## src/rtl/wb_vmon_responder.sv

```systemverilog
// Wishbone register window bridging a bus master to a host-side pair of FWFT FIFOs.
// Latency: ACK/ERR registered one cycle after the hit edge; TX writes to a full FIFO wait in STALL.
// Backpressure: full t2h FIFO stalls the bus; h2t_ready drops while the h2t FIFO is full.

// Small FWFT FIFO: head visible on dout, wrapping pointers plus explicit occupancy count.
// Latency: a push is visible on dout the cycle after the pushing edge when the FIFO was empty.
// Backpressure: push ignored while full, pop ignored while empty; flush empties it at once.
module vmon_fifo #(
    parameter int DEPTH = 4,
    parameter int WIDTH = 32
) (
    input  logic             clk_i,
    input  logic             rst_i,
    input  logic             flush,
    input  logic             push,
    input  logic [WIDTH-1:0] din,
    input  logic             pop,
    output logic [WIDTH-1:0] dout,
    output logic [3:0]       count,
    output logic             full,
    output logic             empty
);

    localparam int PW = (DEPTH > 1) ? $clog2(DEPTH) : 1;

    logic [WIDTH-1:0] mem [DEPTH];
    logic [PW-1:0]    rd_ptr;
    logic [PW-1:0]    wr_ptr;
    logic [3:0]       cnt;
    logic             do_push;
    logic             do_pop;

    // Full/empty come from the count as it stood before the edge, so a push
    // into a full FIFO is refused even if a pop happens at the same edge.
    assign full    = (cnt == 4'(DEPTH));
    assign empty   = (cnt == 4'd0);
    assign do_push = push & ~full;
    assign do_pop  = pop & ~empty;
    assign dout    = mem[rd_ptr];
    assign count   = cnt;

    // Pointer and occupancy update; flush overrides any push/pop at the same edge.
    always_ff @(posedge clk_i) begin
        if (rst_i || flush) begin
            rd_ptr <= '0;
            wr_ptr <= '0;
            cnt    <= '0;
        end else begin
            if (do_push) begin
                wr_ptr <= wr_ptr + PW'(1);
            end
            if (do_pop) begin
                rd_ptr <= rd_ptr + PW'(1);
            end
            case ({do_push, do_pop})
                2'b10:   cnt <= cnt + 4'd1;
                2'b01:   cnt <= cnt - 4'd1;
                default: cnt <= cnt;
            endcase
        end
    end

    // Storage write; contents need no reset since the count guards visibility.
    always_ff @(posedge clk_i) begin
        if (do_push && !flush && !rst_i) begin
            mem[wr_ptr] <= din;
        end
    end

endmodule

// Wishbone slave with TX/RX/STATUS/CTRL registers in front of two host FIFOs.
// Latency: every resolved access answers with a single-cycle ACK or ERR one cycle after its edge.
// Backpressure: a TX write into a full t2h FIFO holds the bus in STALL until space or abandonment.
module wb_vmon_responder #(
    parameter int                       WB_ADDR_WIDTH = 32,
    parameter int                       WB_DATA_WIDTH = 32,
    parameter logic [WB_ADDR_WIDTH-1:0] ADDRESS       = 'h6000_1000,
    parameter int                       FIFO_DEPTH    = 4
) (
    input  logic                     clk_i,
    input  logic                     rst_i,
    input  logic [WB_ADDR_WIDTH-1:0] ADR,
    input  logic [WB_DATA_WIDTH-1:0] DAT_W,
    output logic [WB_DATA_WIDTH-1:0] DAT_R,
    input  logic                     CYC,
    input  logic                     STB,
    input  logic                     WE,
    input  logic [3:0]               SEL,
    output logic                     ACK,
    output logic                     ERR,
    output logic                     t2h_valid,
    output logic [31:0]              t2h_data,
    input  logic                     t2h_ready,
    input  logic                     h2t_valid,
    input  logic [31:0]              h2t_data,
    output logic                     h2t_ready
);

    localparam logic [1:0] OFF_TX     = 2'd0;
    localparam logic [1:0] OFF_RX     = 2'd1;
    localparam logic [1:0] OFF_STATUS = 2'd2;
    localparam logic [1:0] OFF_CTRL   = 2'd3;

    typedef enum logic [1:0] {
        S_IDLE  = 2'd0,
        S_STALL = 2'd1,
        S_RESP  = 2'd2
    } state_t;

    state_t state;
    state_t state_nx;

    // Bus decode
    logic       req;
    logic       hit;
    logic [1:0] off;
    logic       full_word;
    logic       tx_wr;

    // FIFO side
    logic        t2h_push;
    logic        t2h_full;
    logic        t2h_empty;
    logic [3:0]  t2h_cnt;
    logic        h2t_pop;
    logic        h2t_full;
    logic        h2t_empty;
    logic [3:0]  h2t_cnt;
    logic [31:0] h2t_dout;
    logic        flush;

    // Registered response, next values
    logic                     ack_nx;
    logic                     err_nx;
    logic [WB_DATA_WIDTH-1:0] rdat_nx;
    logic [WB_DATA_WIDTH-1:0] status;

    // Byte lane within a word plays no part in register selection.
    logic unused_adr;
    assign unused_adr = ^ADR[1:0];

    assign req       = CYC & STB;
    assign hit       = req & (ADR[WB_ADDR_WIDTH-1:4] == ADDRESS[WB_ADDR_WIDTH-1:4]);
    assign off       = ADR[3:2];
    assign full_word = (SEL == 4'hF);
    assign tx_wr     = WE & full_word & (off == OFF_TX);

    assign status = {12'd0, t2h_cnt, 4'd0, h2t_cnt, 6'd0, t2h_full, ~h2t_empty};

    assign t2h_valid = ~t2h_empty;
    assign h2t_ready = ~h2t_full;

    vmon_fifo #(
        .DEPTH (FIFO_DEPTH),
        .WIDTH (32)
    ) u_t2h_fifo (
        .clk_i (clk_i),
        .rst_i (rst_i),
        .flush (flush),
        .push  (t2h_push),
        .din   (DAT_W),
        .pop   (t2h_ready),
        .dout  (t2h_data),
        .count (t2h_cnt),
        .full  (t2h_full),
        .empty (t2h_empty)
    );

    vmon_fifo #(
        .DEPTH (FIFO_DEPTH),
        .WIDTH (32)
    ) u_h2t_fifo (
        .clk_i (clk_i),
        .rst_i (rst_i),
        .flush (flush),
        .push  (h2t_valid),
        .din   (h2t_data),
        .pop   (h2t_pop),
        .dout  (h2t_dout),
        .count (h2t_cnt),
        .full  (h2t_full),
        .empty (h2t_empty)
    );

    // State register; reset drops any in-flight access without answering it.
    always_ff @(posedge clk_i) begin
        if (rst_i) begin
            state <= S_IDLE;
        end else begin
            state <= state_nx;
        end
    end

    // Next-state: IDLE resolves hits, STALL waits for t2h space, RESP forces an idle gap.
    always_comb begin
        state_nx = state;
        case (state)
            S_IDLE: begin
                if (hit) begin
                    state_nx = (tx_wr && t2h_full) ? S_STALL : S_RESP;
                end
            end
            S_STALL: begin
                if (!req) begin
                    state_nx = S_IDLE;
                end else if (!t2h_full) begin
                    state_nx = S_RESP;
                end
            end
            S_RESP:  state_nx = S_IDLE;
            default: state_nx = S_IDLE;
        endcase
    end

    // Access side effects and the response to register at this edge.
    always_comb begin
        t2h_push = 1'b0;
        h2t_pop  = 1'b0;
        flush    = 1'b0;
        ack_nx   = 1'b0;
        err_nx   = 1'b0;
        rdat_nx  = '0;
        case (state)
            S_IDLE: begin
                if (hit) begin
                    if (WE) begin
                        // Partial writes are rejected outright, whatever the offset.
                        if (!full_word) begin
                            err_nx = 1'b1;
                        end else begin
                            case (off)
                                OFF_TX: begin
                                    if (!t2h_full) begin
                                        t2h_push = 1'b1;
                                        ack_nx   = 1'b1;
                                    end
                                end
                                OFF_CTRL: begin
                                    flush  = DAT_W[0];
                                    ack_nx = 1'b1;
                                end
                                default: err_nx = 1'b1;
                            endcase
                        end
                    end else begin
                        ack_nx = 1'b1;
                        case (off)
                            OFF_RX: begin
                                // An empty RX read still completes, returning zero.
                                if (!h2t_empty) begin
                                    h2t_pop = 1'b1;
                                    rdat_nx = h2t_dout;
                                end
                            end
                            OFF_STATUS: rdat_nx = status;
                            default:    rdat_nx = '0;
                        endcase
                    end
                end
            end
            S_STALL: begin
                if (req && !t2h_full) begin
                    t2h_push = 1'b1;
                    ack_nx   = 1'b1;
                end
            end
            default: begin
                t2h_push = 1'b0;
            end
        endcase
    end

    // Response register: ACK/ERR pulse for one cycle, DAT_R only non-zero alongside ACK.
    always_ff @(posedge clk_i) begin
        if (rst_i) begin
            ACK   <= 1'b0;
            ERR   <= 1'b0;
            DAT_R <= '0;
        end else begin
            ACK   <= ack_nx;
            ERR   <= err_nx;
            DAT_R <= ack_nx ? rdat_nx : '0;
        end
    end

endmodule

```

## config.mk

```make
export PLATFORM = asap7
export DESIGN_NAME = wb_vmon_responder
export DESIGN_NICKNAME = d
export VERILOG_FILES = /design/src/rtl/wb_vmon_responder.sv
export SDC_FILE = /design/constraint.sdc
export NUM_CORES = 1
export LEC_CHECK = 0
export BUFFER_PORTS_ARGS = -buffer_cell BUFx2_ASAP7_75t_R
export CAP_MARGIN = 10
export CORE_UTILIZATION = 50
export CORNER = WC
export DETAILED_ROUTE_END_ITERATION = 16
export PLACE_DENSITY = 0.77
export SYNTH_ARGS = -nofsm -noshare
export SYNTH_HDL_FRONTEND = slang
export SYNTH_SLANG_ARGS = --single-unit
```

## constraint.sdc

```tcl
# times in ps, capacitances in fF
create_clock -name clk_i -period 790 [get_ports clk_i]
set_clock_uncertainty 5 [all_clocks]
set_input_delay 39.5 -clock clk_i [delete_from_list [all_inputs] [get_ports clk_i]]
set_output_delay 39.5 -clock clk_i [all_outputs]
set_load 5 [all_outputs]
```

==> results of run 1 <==
## power by group
part	total, mW	leakage (nW)	internal, mW	switching, mW
Sequential	0.486	864	0.454	0.0316
Clock	0.329	197	0.196	0.133
Combinational	0.216	2290	0.117	0.0975
Total	1.03	3350	0.766	0.262
## worst max-delay path: stages (launching register included)
cell and delay (ps):
DFFHQNx1 100, AND2x2 39, AND5x1 61, AND4x1 86
AO21x2 104, BUFx3 122, AND3x1 63, BUFx2 28
AO21x1 22
## cells in the mapped netlist, drive strengths merged
master | instances | area [um2]
XOR2 | 1 | 0.160
INV | 285 | 12.5
AO32 | 1 | 0.117
FA | 3 | 0.612
XNOR2 | 5 | 0.802
OR5 | 3 | 0.350
BUF | 129 | 10.9
NOR2 | 44 | 3.85
OA21 | 170 | 17.4
AND5 | 2 | 0.233
OA31 | 1 | 0.219
AO211 | 4 | 0.933
NAND2 | 172 | 15.2
AND4 | 7 | 0.714
OR4 | 10 | 1.02
AND3 | 153 | 13.4
NOR3 | 2 | 0.321
OR3 | 76 | 6.65
AOI21 | 2 | 0.233
OAI21 | 6 | 0.700
AO21 | 206 | 18.0
OA211 | 103 | 12.0
DFFHQN | 312 | 91.0
AOI211 | 1 | 0.175
NAND3 | 5 | 0.802
AND2 | 20 | 1.75
OR2 | 8 | 0.700
## through the flow
step	hold WS [ps]	power, mW	instance area [um2]
6_report	10.2	1.03	251
5_1_grt	-0.0784	1.06	251
4_1_cts	0.530	1.03	249
3_5_place_dp	81.1	0.687	219
3_3_place_gp	81.4	0.683	219
2_1_floorplan	38.7	0.659	211
## per-layer routing
| layer | wire length, um | GRT usage | share of wire | vias to the layer above |
|---|---|---|---|---|
| M7 | 3 | 0 | 0.00066 | - |
| M6 | 0 | 0 | 0 | 2 |
| M5 | 161 | 0.0297 | 0.035 | 2 |
| M4 | 437 | 0.0236 | 0.096 | 183 |
| M3 | 2380 | 0.237 | 0.52 | 962 |
| M2 | 1590 | 0.226 | 0.35 | 8453 |
| M1 | - | - | - | 6489 |
## state kept, by name (all words and copies together) (netlist names), named ones only
name,count
state,2
ACK,1
u_t2h_fifo.rd_ptr,2
u_t2h_fifo.mem,128
u_h2t_fifo.mem,128
u_h2t_fifo.wr_ptr,2
ERR,1
u_h2t_fifo.count,4
u_t2h_fifo.wr_ptr,2
u_h2t_fifo.rd_ptr,2
DAT_R,32
u_t2h_fifo.count,4
## worst paths after layout
path                              from                     to  cells after the start
hold / removal                   rst_i    u_t2h_fifo.count[2]                      5
setup reg to reg              state[0]  u_t2h_fifo.mem[0][24]                      8
setup / recovery              state[0]  u_t2h_fifo.mem[0][24]                      8
hold reg to reg   u_h2t_fifo.rd_ptr[1]               register                      2
## what timing repair did
item / in CTS / in global routing
gates resized for setup: 0 / 0
hold endpoints to repair: 276 / 24
hold buffers: 265 / 23
## area by class of cell
class / instances / area, um2
Clock buffer: 68 / 10.5
Sequential cell: 312 / 91.1
Multi-Input combinational cell: 1005 / 96.3
Tap cell: 150 / 4.37
Clock inverter: 2 / 0.146
Timing Repair Buffer: 487 / 35.8
Inverter: 285 / 12.5
Fill cell: 2091 / 164
## logic make-up (layout without fill, tap and decap cells)
kind of cell,count (synthesis),count (layout),share of synthesized area
buffers and inverters,414,842,0.111
xor gates and xnor gates,6,6,0.00457
adders and majority gates,3,3,0.00291
and+or+nand+nor,502,502,0.213
DFF,312,312,0.432
AOI/OAI and AO/OA,494,494,0.236
## layout by cell type (no fill, tap or decap), types with 20 or more instances in the layout
master / synthesis / routed
OA21x2: 170 / 170
BUFx8: 0 / 37
AO21x1: 206 / 205
OR3x1: 76 / 76
BUFx2: 100 / 487
INVx1: 285 / 284
AND3x1: 153 / 153
OA211x2: 103 / 103
NAND2x1: 170 / 170
NOR2x1: 44 / 44
DFFHQNx1: 312 / 309
AND2x2: 20 / 20
==> metrics.md, run 1 <==
| Metric | Value |
|---|---|
| YS warnings | `1` |
| CP Capture Type | `register` |
| Routed vias | `16.1k` |
| Min cycle time layout | `668 ps` |
| Register area share after synthesis | `0.432` |
| Via-per-instance ratio | `6.97` |
| Chip Width | `22.5 um` |
| Final HPWL DP | `2.75 mm` |
| Final WS setup | `122 ps` |
| CP startpoint kind | `register` |
| DRT Wirelength | `4.57 mm` |
| Syn Area/Cell | `0.122 um2` |
| TNS Setup | `0 ps` |
| Fin. max-slew vios | `0` |
| Status | `completed` |
| CTS clk-pin slew, worst paths | `22 ps` |
| Vias in the first global route | `15.2k` |
| Clock latency on the worst-skew pair | `148 ps` |
| Hold Crit Class | `input pin to register` |
| TritonCTS sink count | `312` |
| PortBufs | `172` |
| Reg2reg setup slack | `122 ps` |
| Setup violations, final | `0` |
| Area Overhead vs Synth | `19.0%` |
| Worst slew pin tran | `255 ps` |
| Non-filler cells in the finished layout | `2309` |
| Flops & latches, synth | `312` |
| Gpl congestion | `0.549` |
| Leak | `3350 nW` |
| Routed Antenna Nets | `0` |
| Slew headroom | `0.205` |
| First-pass GRT wire length | `7.20 mm` |
| H-tree lvl count | `2` |
| Final net count | `2241` |
| Achievable Freq | `1.50 GHz` |
| CTS Buffer Depth | `3` |
| RSZ-0062 raised after global routing | `false` |
| Die H | `22.5 um` |
| Arr. time, crit path | `782 ps` |
| Final hold violation count | `0` |
| CTS tree | `built` |
| Drt wl/cell | `1.98 um` |
| Ant diodes | `0` |
| Initial Utilization | `0.508` |
| Post-Syn Instances | `1731` |
| Fraction of layout cells with a size suffix above 1 | `0.406` |
| Congestion Overflow GR | `0` |
| Iter 0 DRT Violations | `295` |
| Unique cell type count in the Yosys netlist | `30` |
| Setup WS pre-CTS | `150 ps` |
| Pin count of the biggest net entering global routing | `56` |
| Pre-antenna DRT Iters | `4` |
| Mapped Area | `211 um2` |
| Row Count | `75` |
| Post-CTS setup buffers | `0` |
| Cts bufs inserted | `40` |
| WP data required | `905 ps` |
| Residual DRC | `0` |
| Peak supply drop | `1.56 mV` |
| Tcrit/Tclk final | `0.845` |
| IO Count | `175` |
| Power Dens Cells | `4110 nW/um2` |
| Clk root buf | `BUFx4` |
| Core footprint | `414 um2` |
| Crit-path max FO | `48` |
| DIE AREA | `507 um2` |
| GRT Resource Usage Total | `0.107` |
| CP Class | `register to register` |
| Final Util | `0.605` |
| Maxcap violations | `0` |
| Syn_nets | `1841` |
| Placed Cells | `1951` |
Note: power is estimated with default switching activity, not from simulation.
==> inputs of run 2 (changes only) <==
--- a/config.mk
+++ b/config.mk
@@ -10,7 +10,7 @@
 export CORE_UTILIZATION = 50
 export CORNER = WC
 export DETAILED_ROUTE_END_ITERATION = 16
-export PLACE_DENSITY = 0.77
+export PLACE_DENSITY = 0.8
 export SYNTH_ARGS = -nofsm -noshare
 export SYNTH_HDL_FRONTEND = slang
 export SYNTH_SLANG_ARGS = --single-unit
==> constraint.sdc (replaced) <==
# times in ps, capacitances in fF
create_clock -name clk_i -period 600 [get_ports clk_i]
set_clock_uncertainty 5 [all_clocks]
set_input_delay 30 -clock clk_i [delete_from_list [all_inputs] [get_ports clk_i]]
set_output_delay 30 -clock clk_i [all_outputs]
set_load 5 [all_outputs]
==> metrics.md, run 2 (synthesis gave the netlist of run 1 again) <==
| Metric | Value |
|---|---|
| Row Count | `75 (unchanged)` |
| Initial Utilization | `0.508 (unchanged)` |
| Pre-antenna DRT Iters | `4 (unchanged)` |
| Vias in the first global route | `15.8k (was 15.2k)` |
| GRT Resource Usage Total | `0.110 (was 0.107)` |
| Power Dens Cells | `5300 nW/um2 (was 4110 nW/um2)` |
| Routed vias | `16.4k (was 16.1k)` |
| Crit-path cells | `NAND3x1, OR4x1, OR3x1, OR4x1, INVx1, FAx1, FAx1, OR3x1, AND3x1, OA21x2 (was AND2x2, AND5x1, AND4x1, AO21x2, BUFx3, AND3x1, BUFx2, AO21x1)` |
| Filler cell count | `2001 (was 2091)` |
| Comb pwr share | `0.217 (was 0.210)` |
| Drt wl/cell | `1.98 um (about the same)` |
| Slew headroom | `0.276 (was 0.205)` |
| Fin. max-slew vios | `0 (unchanged)` |
| RSZ-0062 raised after global routing | `false (unchanged)` |
| Achievable Freq | `1.70 GHz (was 1.50 GHz)` |
| CTS Buffer Depth | `3 (unchanged)` |
| PortBufs | `172 (unchanged)` |
| Via-per-instance ratio | `6.98 (was 6.97)` |
| Crit-path max FO | `3 (was 48)` |
| Worst Reg-to-Reg Cells | `10 (was 8)` |
| Clock Power Share | `0.309 (was 0.319)` |
| CP Class | `register to register (unchanged)` |
| Area Overhead vs Synth | `20.6% (was 19.0%)` |
| Worst slew pin tran | `232 ps (was 255 ps)` |
| Chip Width | `22.5 um (unchanged)` |
| Leak | `3420 nW (was 3350 nW)` |
| Commonest non-fill, non-tap cell in the layout | `BUFx2 (unchanged)` |
| FF-to-FF End | `u_h2t_fifo.count[3] (was u_t2h_fifo.mem[0][24])` |
| Final hold violation count | `0 (unchanged)` |
| Final Util | `0.613 (was 0.605)` |
| Biggest regs | `u_h2t_fifo.mem: 128 flops, u_t2h_fifo.mem: 128 flops, DAT_R: 32 flops (unchanged)` |
| Tcrit/Tclk final | `0.979 (was 0.845)` |
| WP data required | `717 ps (was 905 ps)` |
| Max incr delay on CP | `96 ps (was 122 ps)` |
| Final WS setup | `12.3 ps (was 122 ps)` |
| Maxcap violations | `0 (unchanged)` |
| DIE AREA | `507 um2 (unchanged)` |
| Gpl congestion | `0.557 (was 0.549)` |
| Cts bufs inserted | `40 (unchanged)` |
| Hold Crit Class | `input pin to register (unchanged)` |
| Slowest cell on crit path | `DFFHQNx1 (was BUFx3)` |
| Residual DRC | `0 (unchanged)` |
| Ant diodes | `0 (unchanged)` |
| Routed Antenna Nets | `0 (unchanged)` |
| Setup violations, final | `0 (unchanged)` |
| Reg2reg setup slack | `12 ps (was 122 ps)` |
| Pint | `0.996 mW (was 0.766 mW)` |
| NetSw | `0.346 mW (was 0.262 mW)` |
| Peak supply drop | `2.25 mV (was 1.56 mV)` |
| Min cycle time layout | `588 ps (was 668 ps)` |
| Final net count | `2288 (was 2241)` |
| Pin count of the biggest net entering global routing | `56 (unchanged)` |
| TNS Setup | `0 ps (unchanged)` |
| Congestion Overflow GR | `0 (unchanged)` |
| First-pass GRT wire length | `7.44 mm (was 7.20 mm)` |
| CTS tree | `built (unchanged)` |
| Post-CTS setup buffers | `0 (unchanged)` |
| Core footprint | `414 um2 (unchanged)` |
| Register share of total power | `0.474 (was 0.471)` |
| Clock latency on the worst-skew pair | `146 ps (was 148 ps)` |
| IO Count | `175 (unchanged)` |
| Die H | `22.5 um (unchanged)` |
| TritonCTS sink count | `312 (unchanged)` |
| H-tree lvl count | `2 (unchanged)` |
| Setup WS pre-CTS | `10.9 ps (was 150 ps)` |
| CP Capture Type | `register (unchanged)` |
| Iter 0 DRT Violations | `345 (was 295)` |
| Hold slack | `9.64 ps (was 10.2 ps)` |
| Status | `completed (unchanged)` |
| Fraction of layout cells with a size suffix above 1 | `0.417 (was 0.406)` |
| CTS clk-pin slew, worst paths | `23 ps (was 22 ps)` |
| CP startpoint kind | `register (unchanged)` |
| Capture point of the worst path | `u_h2t_fifo.count[3] (was u_t2h_fifo.mem[0][24])` |
| Most frequent cells in the layout | `BUFx2 (526), DFFHQNx1 (309), INVx1 (285), AO21x1 (205) (was BUFx2 (487), DFFHQNx1 (309), INVx1 (284), AO21x1 (205))` |
| Final HPWL DP | `2.87 mm (was 2.75 mm)` |
| Sw Share | `0.257 (was 0.254)` |
| CP startpoint | `state[1] (was state[0])` |
| Clk root buf | `BUFx4 (unchanged)` |
| DRT Wirelength | `4.66 mm (was 4.57 mm)` |
| Arr. time, crit path | `704 ps (was 782 ps)` |
| RR Startpoint | `state[1] (was state[0])` |
-- run 2: cell types whose count changed in the layout (fill, tap and decap cells not counted), sizes merged --
cell / delta
BUF: +45
-- run 2: worst min path at each step --
stage | startpoint | endpoint | cells after the start
global route | ADR[9] | ERR | 6
global placement | WE | ERR | 2
finish | t2h_ready | u_t2h_fifo.rd_ptr[1] | 6
detailed placement | WE | ERR | 2
floorplan | WE | ERR | 1
CTS | t2h_ready | u_t2h_fifo.rd_ptr[1] | 6
-- run 2: metrics by stage --
step	power (mW)	area (um2)	instances
3_3_place_gp	0.902	221	1978
3_5_place_dp	0.906	221	1978
5_1_grt	1.38	254	2354
4_1_cts	1.34	254	2354
6_report	1.34	254	2354
2_1_floorplan	0.867	211	1731
-- run 2: power by group through the flow --
stage / clock (mW) / combinational [mW] / sequential, mW
2_1_floorplan: 0 / 0.217 / 0.650
3_3_place_gp: 0 / 0.249 / 0.653
3_5_place_dp: 0 / 0.253 / 0.654
4_1_cts: 0.417 / 0.288 / 0.638
5_1_grt: 0.435 / 0.307 / 0.641
6_report: 0.415 / 0.292 / 0.638
-- run 2: metal layers --
layer  track usage  share of wire  routed length (um)
M2           0.229           0.34                1580
M3           0.248           0.53                2440
M4          0.0231           0.10                 474
M5          0.0277          0.033                 154
M6               0              0                   0
M7               0              0                   0
-- run 2: area by class of cell --
| class | count | area (um2) | area share |
|---|---|---|---|
| Tap cell | 150 | 4.37 | 0.0172 |
| Timing Repair Buffer | 534 | 39.7 | 0.156 |
| Sequential cell | 312 | 91.1 | 0.359 |
| Multi-Input combinational cell | 1005 | 96.3 | 0.379 |
| Clock inverter | 2 | 0.146 | 0.000574 |
| Inverter | 285 | 12.5 | 0.0491 |
| Clock buffer | 66 | 9.96 | 0.0392 |
-- run 2: critical path, delay by kind of cell, from the launching register on --
kind,cells,cell delay [ps]
flip-flops,1,96
buffers and inverters,1,27
adder cells (fa/ha/maj),2,97
AO/OA/AOI/OAI,1,32
AND/OR/NAND/NOR,6,305
-- run 2: timing repair --
action | in CTS | in global routing
hold endpoints to repair | 280 | 0
endpoints found under the setup margin | 0 | 1
hold buffers | 308 | 0
gates resized for setup | 0 | 1
==> inputs of run 3 (changes only) <==
--- a/config.mk
+++ b/config.mk
@@ -5,7 +5,7 @@
 export SDC_FILE = /design/constraint.sdc
 export NUM_CORES = 1
 export LEC_CHECK = 0
-export BUFFER_PORTS_ARGS = -buffer_cell BUFx2_ASAP7_75t_R
+export BUFFER_PORTS_ARGS = -buffer_cell BUFx4_ASAP7_75t_R
 export CAP_MARGIN = 10
 export CORE_UTILIZATION = 50
 export CORNER = WC
==> metrics.md, run 3 (synthesis gave the netlist of run 1 again) <==
| Metric | Value |
|---|---|
| Final net count | `2263 (was 2288)` |
| FF-to-FF End | `u_h2t_fifo.count[3] (unchanged)` |
| NetSw | `0.349 mW (was 0.346 mW)` |
| First-pass GRT wire length | `7.40 mm (was 7.44 mm)` |
| Most frequent cells in the layout | `BUFx2 (325), DFFHQNx1 (309), INVx1 (285), AO21x1 (205), BUFx4 (177) (was BUFx2 (526), DFFHQNx1 (309), INVx1 (285), AO21x1 (205))` |
| DRT Wirelength | `4.67 mm (was 4.66 mm)` |
| DIE AREA | `507 um2 (unchanged)` |
| Residual DRC | `0 (unchanged)` |
| Die H | `22.5 um (unchanged)` |
| Fraction of layout cells with a size suffix above 1 | `0.412 (was 0.417)` |
| Achievable Freq | `1.72 GHz (was 1.70 GHz)` |
| Peak supply drop | `1.95 mV (was 2.25 mV)` |
| Maxcap violations | `0 (unchanged)` |
| Gpl congestion | `0.558 (was 0.557)` |
| CP Capture Type | `register (unchanged)` |
| Min cycle time layout | `582 ps (was 588 ps)` |
| PortBufs | `172 (unchanged)` |
| Tcrit/Tclk final | `0.969 (was 0.979)` |
| Biggest regs | `u_h2t_fifo.mem: 128 flops, u_t2h_fifo.mem: 128 flops, DAT_R: 32 flops (unchanged)` |
| Top routing layer in use | `M5 (unchanged)` |
| Slew headroom | `0.350 (was 0.276)` |
| Worst slew pin tran | `208 ps (was 232 ps)` |
| Status | `completed (unchanged)` |
| Ant diodes | `0 (unchanged)` |
| Slowest cell on crit path | `DFFHQNx1 (unchanged)` |
| Filler cell count | `1924 (was 2001)` |
| Hold Startpoint | `h2t_data[23] (was t2h_ready)` |
| DP Area | `226 um2 (was 221 um2)` |
| Clock Power Share | `0.312 (was 0.309)` |
| Register share of total power | `0.470 (was 0.474)` |
| Leak | `3610 nW (was 3420 nW)` |
| CTS Buffer Depth | `3 (unchanged)` |
| Sw Share | `0.257 (about the same)` |
| Chip Width | `22.5 um (unchanged)` |
| Row Count | `75 (unchanged)` |
| Hold Crit Class | `input pin to register (unchanged)` |
| Max incr delay on CP | `101 ps (was 96 ps)` |
| Final Util | `0.622 (was 0.613)` |
| Arr. time, crit path | `708 ps (was 704 ps)` |
| RSZ-0062 raised after global routing | `false (unchanged)` |
| Clock latency on the worst-skew pair | `148 ps (was 146 ps)` |
| Hold path cells | `5 (was 6)` |
| Initial Utilization | `0.508 (unchanged)` |
| CTS clk-pin slew, worst paths | `23 ps (about the same)` |
| Hold Crit Endpoint | `u_h2t_fifo.mem[3][23] (was u_t2h_fifo.rd_ptr[1])` |
| Final HPWL DP | `2.88 mm (was 2.87 mm)` |
| TNS Setup | `0 ps (unchanged)` |
| CTS-repair resized insts | `0 (unchanged)` |
| Comb pwr share | `0.219 (was 0.217)` |
| CP delay by family, top | `simple AND/OR/NAND/NOR gates (unchanged)` |
| Routed vias | `16.3k (was 16.4k)` |
| Pin count of the biggest net entering global routing | `49 (was 56)` |
| CP startpoint kind | `register (unchanged)` |
| Via-per-instance ratio | `6.99 (was 6.98)` |
| WL M2 | `1.62 mm (was 1.58 mm)` |
| Pre-antenna DRT Iters | `4 (unchanged)` |
| Power Dens Cells | `5270 nW/um2 (was 5300 nW/um2)` |
| Drt wl/cell | `2.00 um (was 1.98 um)` |
| Area Overhead vs Synth | `22.4% (was 20.6%)` |
| WP buf/inv | `2 (was 1)` |
| Congestion Overflow GR | `0 (unchanged)` |
| Crit-path max FO | `4 (was 3)` |
| RR Startpoint | `u_h2t_fifo.count[1] (was state[1])` |
| Overall power | `1.36 mW (was 1.34 mW)` |
| Worst Reg-to-Reg Cells | `11 (was 10)` |
| Clk root buf | `BUFx4 (unchanged)` |
| H-tree lvl count | `2 (unchanged)` |
| TritonCTS sink count | `312 (unchanged)` |
| Iter 0 DRT Violations | `471 (was 345)` |
| Hold slack | `10.7 ps (was 9.64 ps)` |
| Final hold violation count | `0 (unchanged)` |
| CTS tree | `built (unchanged)` |
| Fin. max-slew vios | `0 (unchanged)` |
| Pint | `1.01 mW (was 0.996 mW)` |
| WP data required | `727 ps (was 717 ps)` |
| Commonest non-fill, non-tap cell in the layout | `BUFx2 (unchanged)` |
| Reg2reg setup slack | `18 ps (was 12 ps)` |
| Crit-path cells | `NAND3x1, OR2x2, AND2x2, OR4x1, INVx1, FAx1, FAx1, BUFx3, NAND3x1, AND3x1, OA21x2 (was NAND3x1, OR4x1, OR3x1, OR4x1, INVx1, FAx1, FAx1, OR3x1, AND3x1, OA21x2)` |
| Routed Antenna Nets | `0 (unchanged)` |
| M3 wire len | `2.44 mm (about the same)` |
| GRT Resource Usage Total | `0.110 (about the same)` |
| Design area | `258 um2 (was 254 um2)` |
| Setup violations, final | `0 (unchanged)` |
| Core footprint | `414 um2 (unchanged)` |
| CP Class | `register to register (unchanged)` |
| Cts bufs inserted | `40 (unchanged)` |
| M4 wire length | `458 um (was 474 um)` |
| Vias in the first global route | `15.5k (was 15.8k)` |
| IO Count | `175 (unchanged)` |
run 3: area by class of cell:
type / count / area (um2) / share of cell area
Inverter: 285 / 12.5 / 0.0484
Timing Repair Buffer: 509 / 43.1 / 0.167
Multi-Input combinational cell: 1005 / 96.3 / 0.374
Sequential cell: 312 / 91.1 / 0.353
Tap cell: 150 / 4.37 / 0.0170
Clock inverter: 2 / 0.190 / 0.000735
Clock buffer: 71 / 10.3 / 0.0401
run 3: metal layers:
metal | up-vias | GRT usage
M7 | - | 0
M6 | 0 | 0
M5 | 0 | 0.0235
M4 | 181 | 0.0283
M3 | 1011 | 0.242
M2 | 8583 | 0.236
M1 | 6536 | -
run 3: worst min-delay path: cells and delay by family:
family | cells | cell delay, ps
buffers and inverters | 4 | 118
AOI/OAI and AO/OA | 1 | 36
run 3: through the flow:
step / setup slack [ps] / cells
after CTS: 19.1 / 2318
after floorplan: 21.6 / 1731
after global routing: 3.64 / 2334
final: 18.4 / 2334
after detailed placement: 12.0 / 1977
after global placement: 24.1 / 1977
run 3: repair_timing:
| item | in CTS | in global routing |
|---|---|---|
| setup endpoints to repair | 11 | 1 |
| pin swaps | 0 | 2 |
| hold endpoints to repair | 275 | 16 |
| hold buffers | 267 | 15 |
| setup buffers | 1 | 1 |
run 3: worst max path at each step:
stage,start,end,slack (ps),cells after the start
floorplan,u_h2t_fifo.count[1],u_h2t_fifo.count[3],22,11
finish,u_h2t_fifo.count[1],u_h2t_fifo.count[3],18,11
global placement,ADR[17],u_h2t_fifo.count[3],24,11
global route,register,t2h_data[8],4,5
CTS,state[1],u_h2t_fifo.count[3],19,10
detailed placement,ADR[17],u_h2t_fifo.count[3],12,11
run 3: power by group through the flow:
stage                     clock network (mW)  registers [mW]  logic, mW
after floorplan                            0           0.650      0.217
after global placement                     0           0.655      0.256
after detailed placement                   0           0.655      0.260
after CTS                              0.425           0.638      0.294
after global routing                   0.444           0.642      0.313
final                                  0.424           0.639      0.297
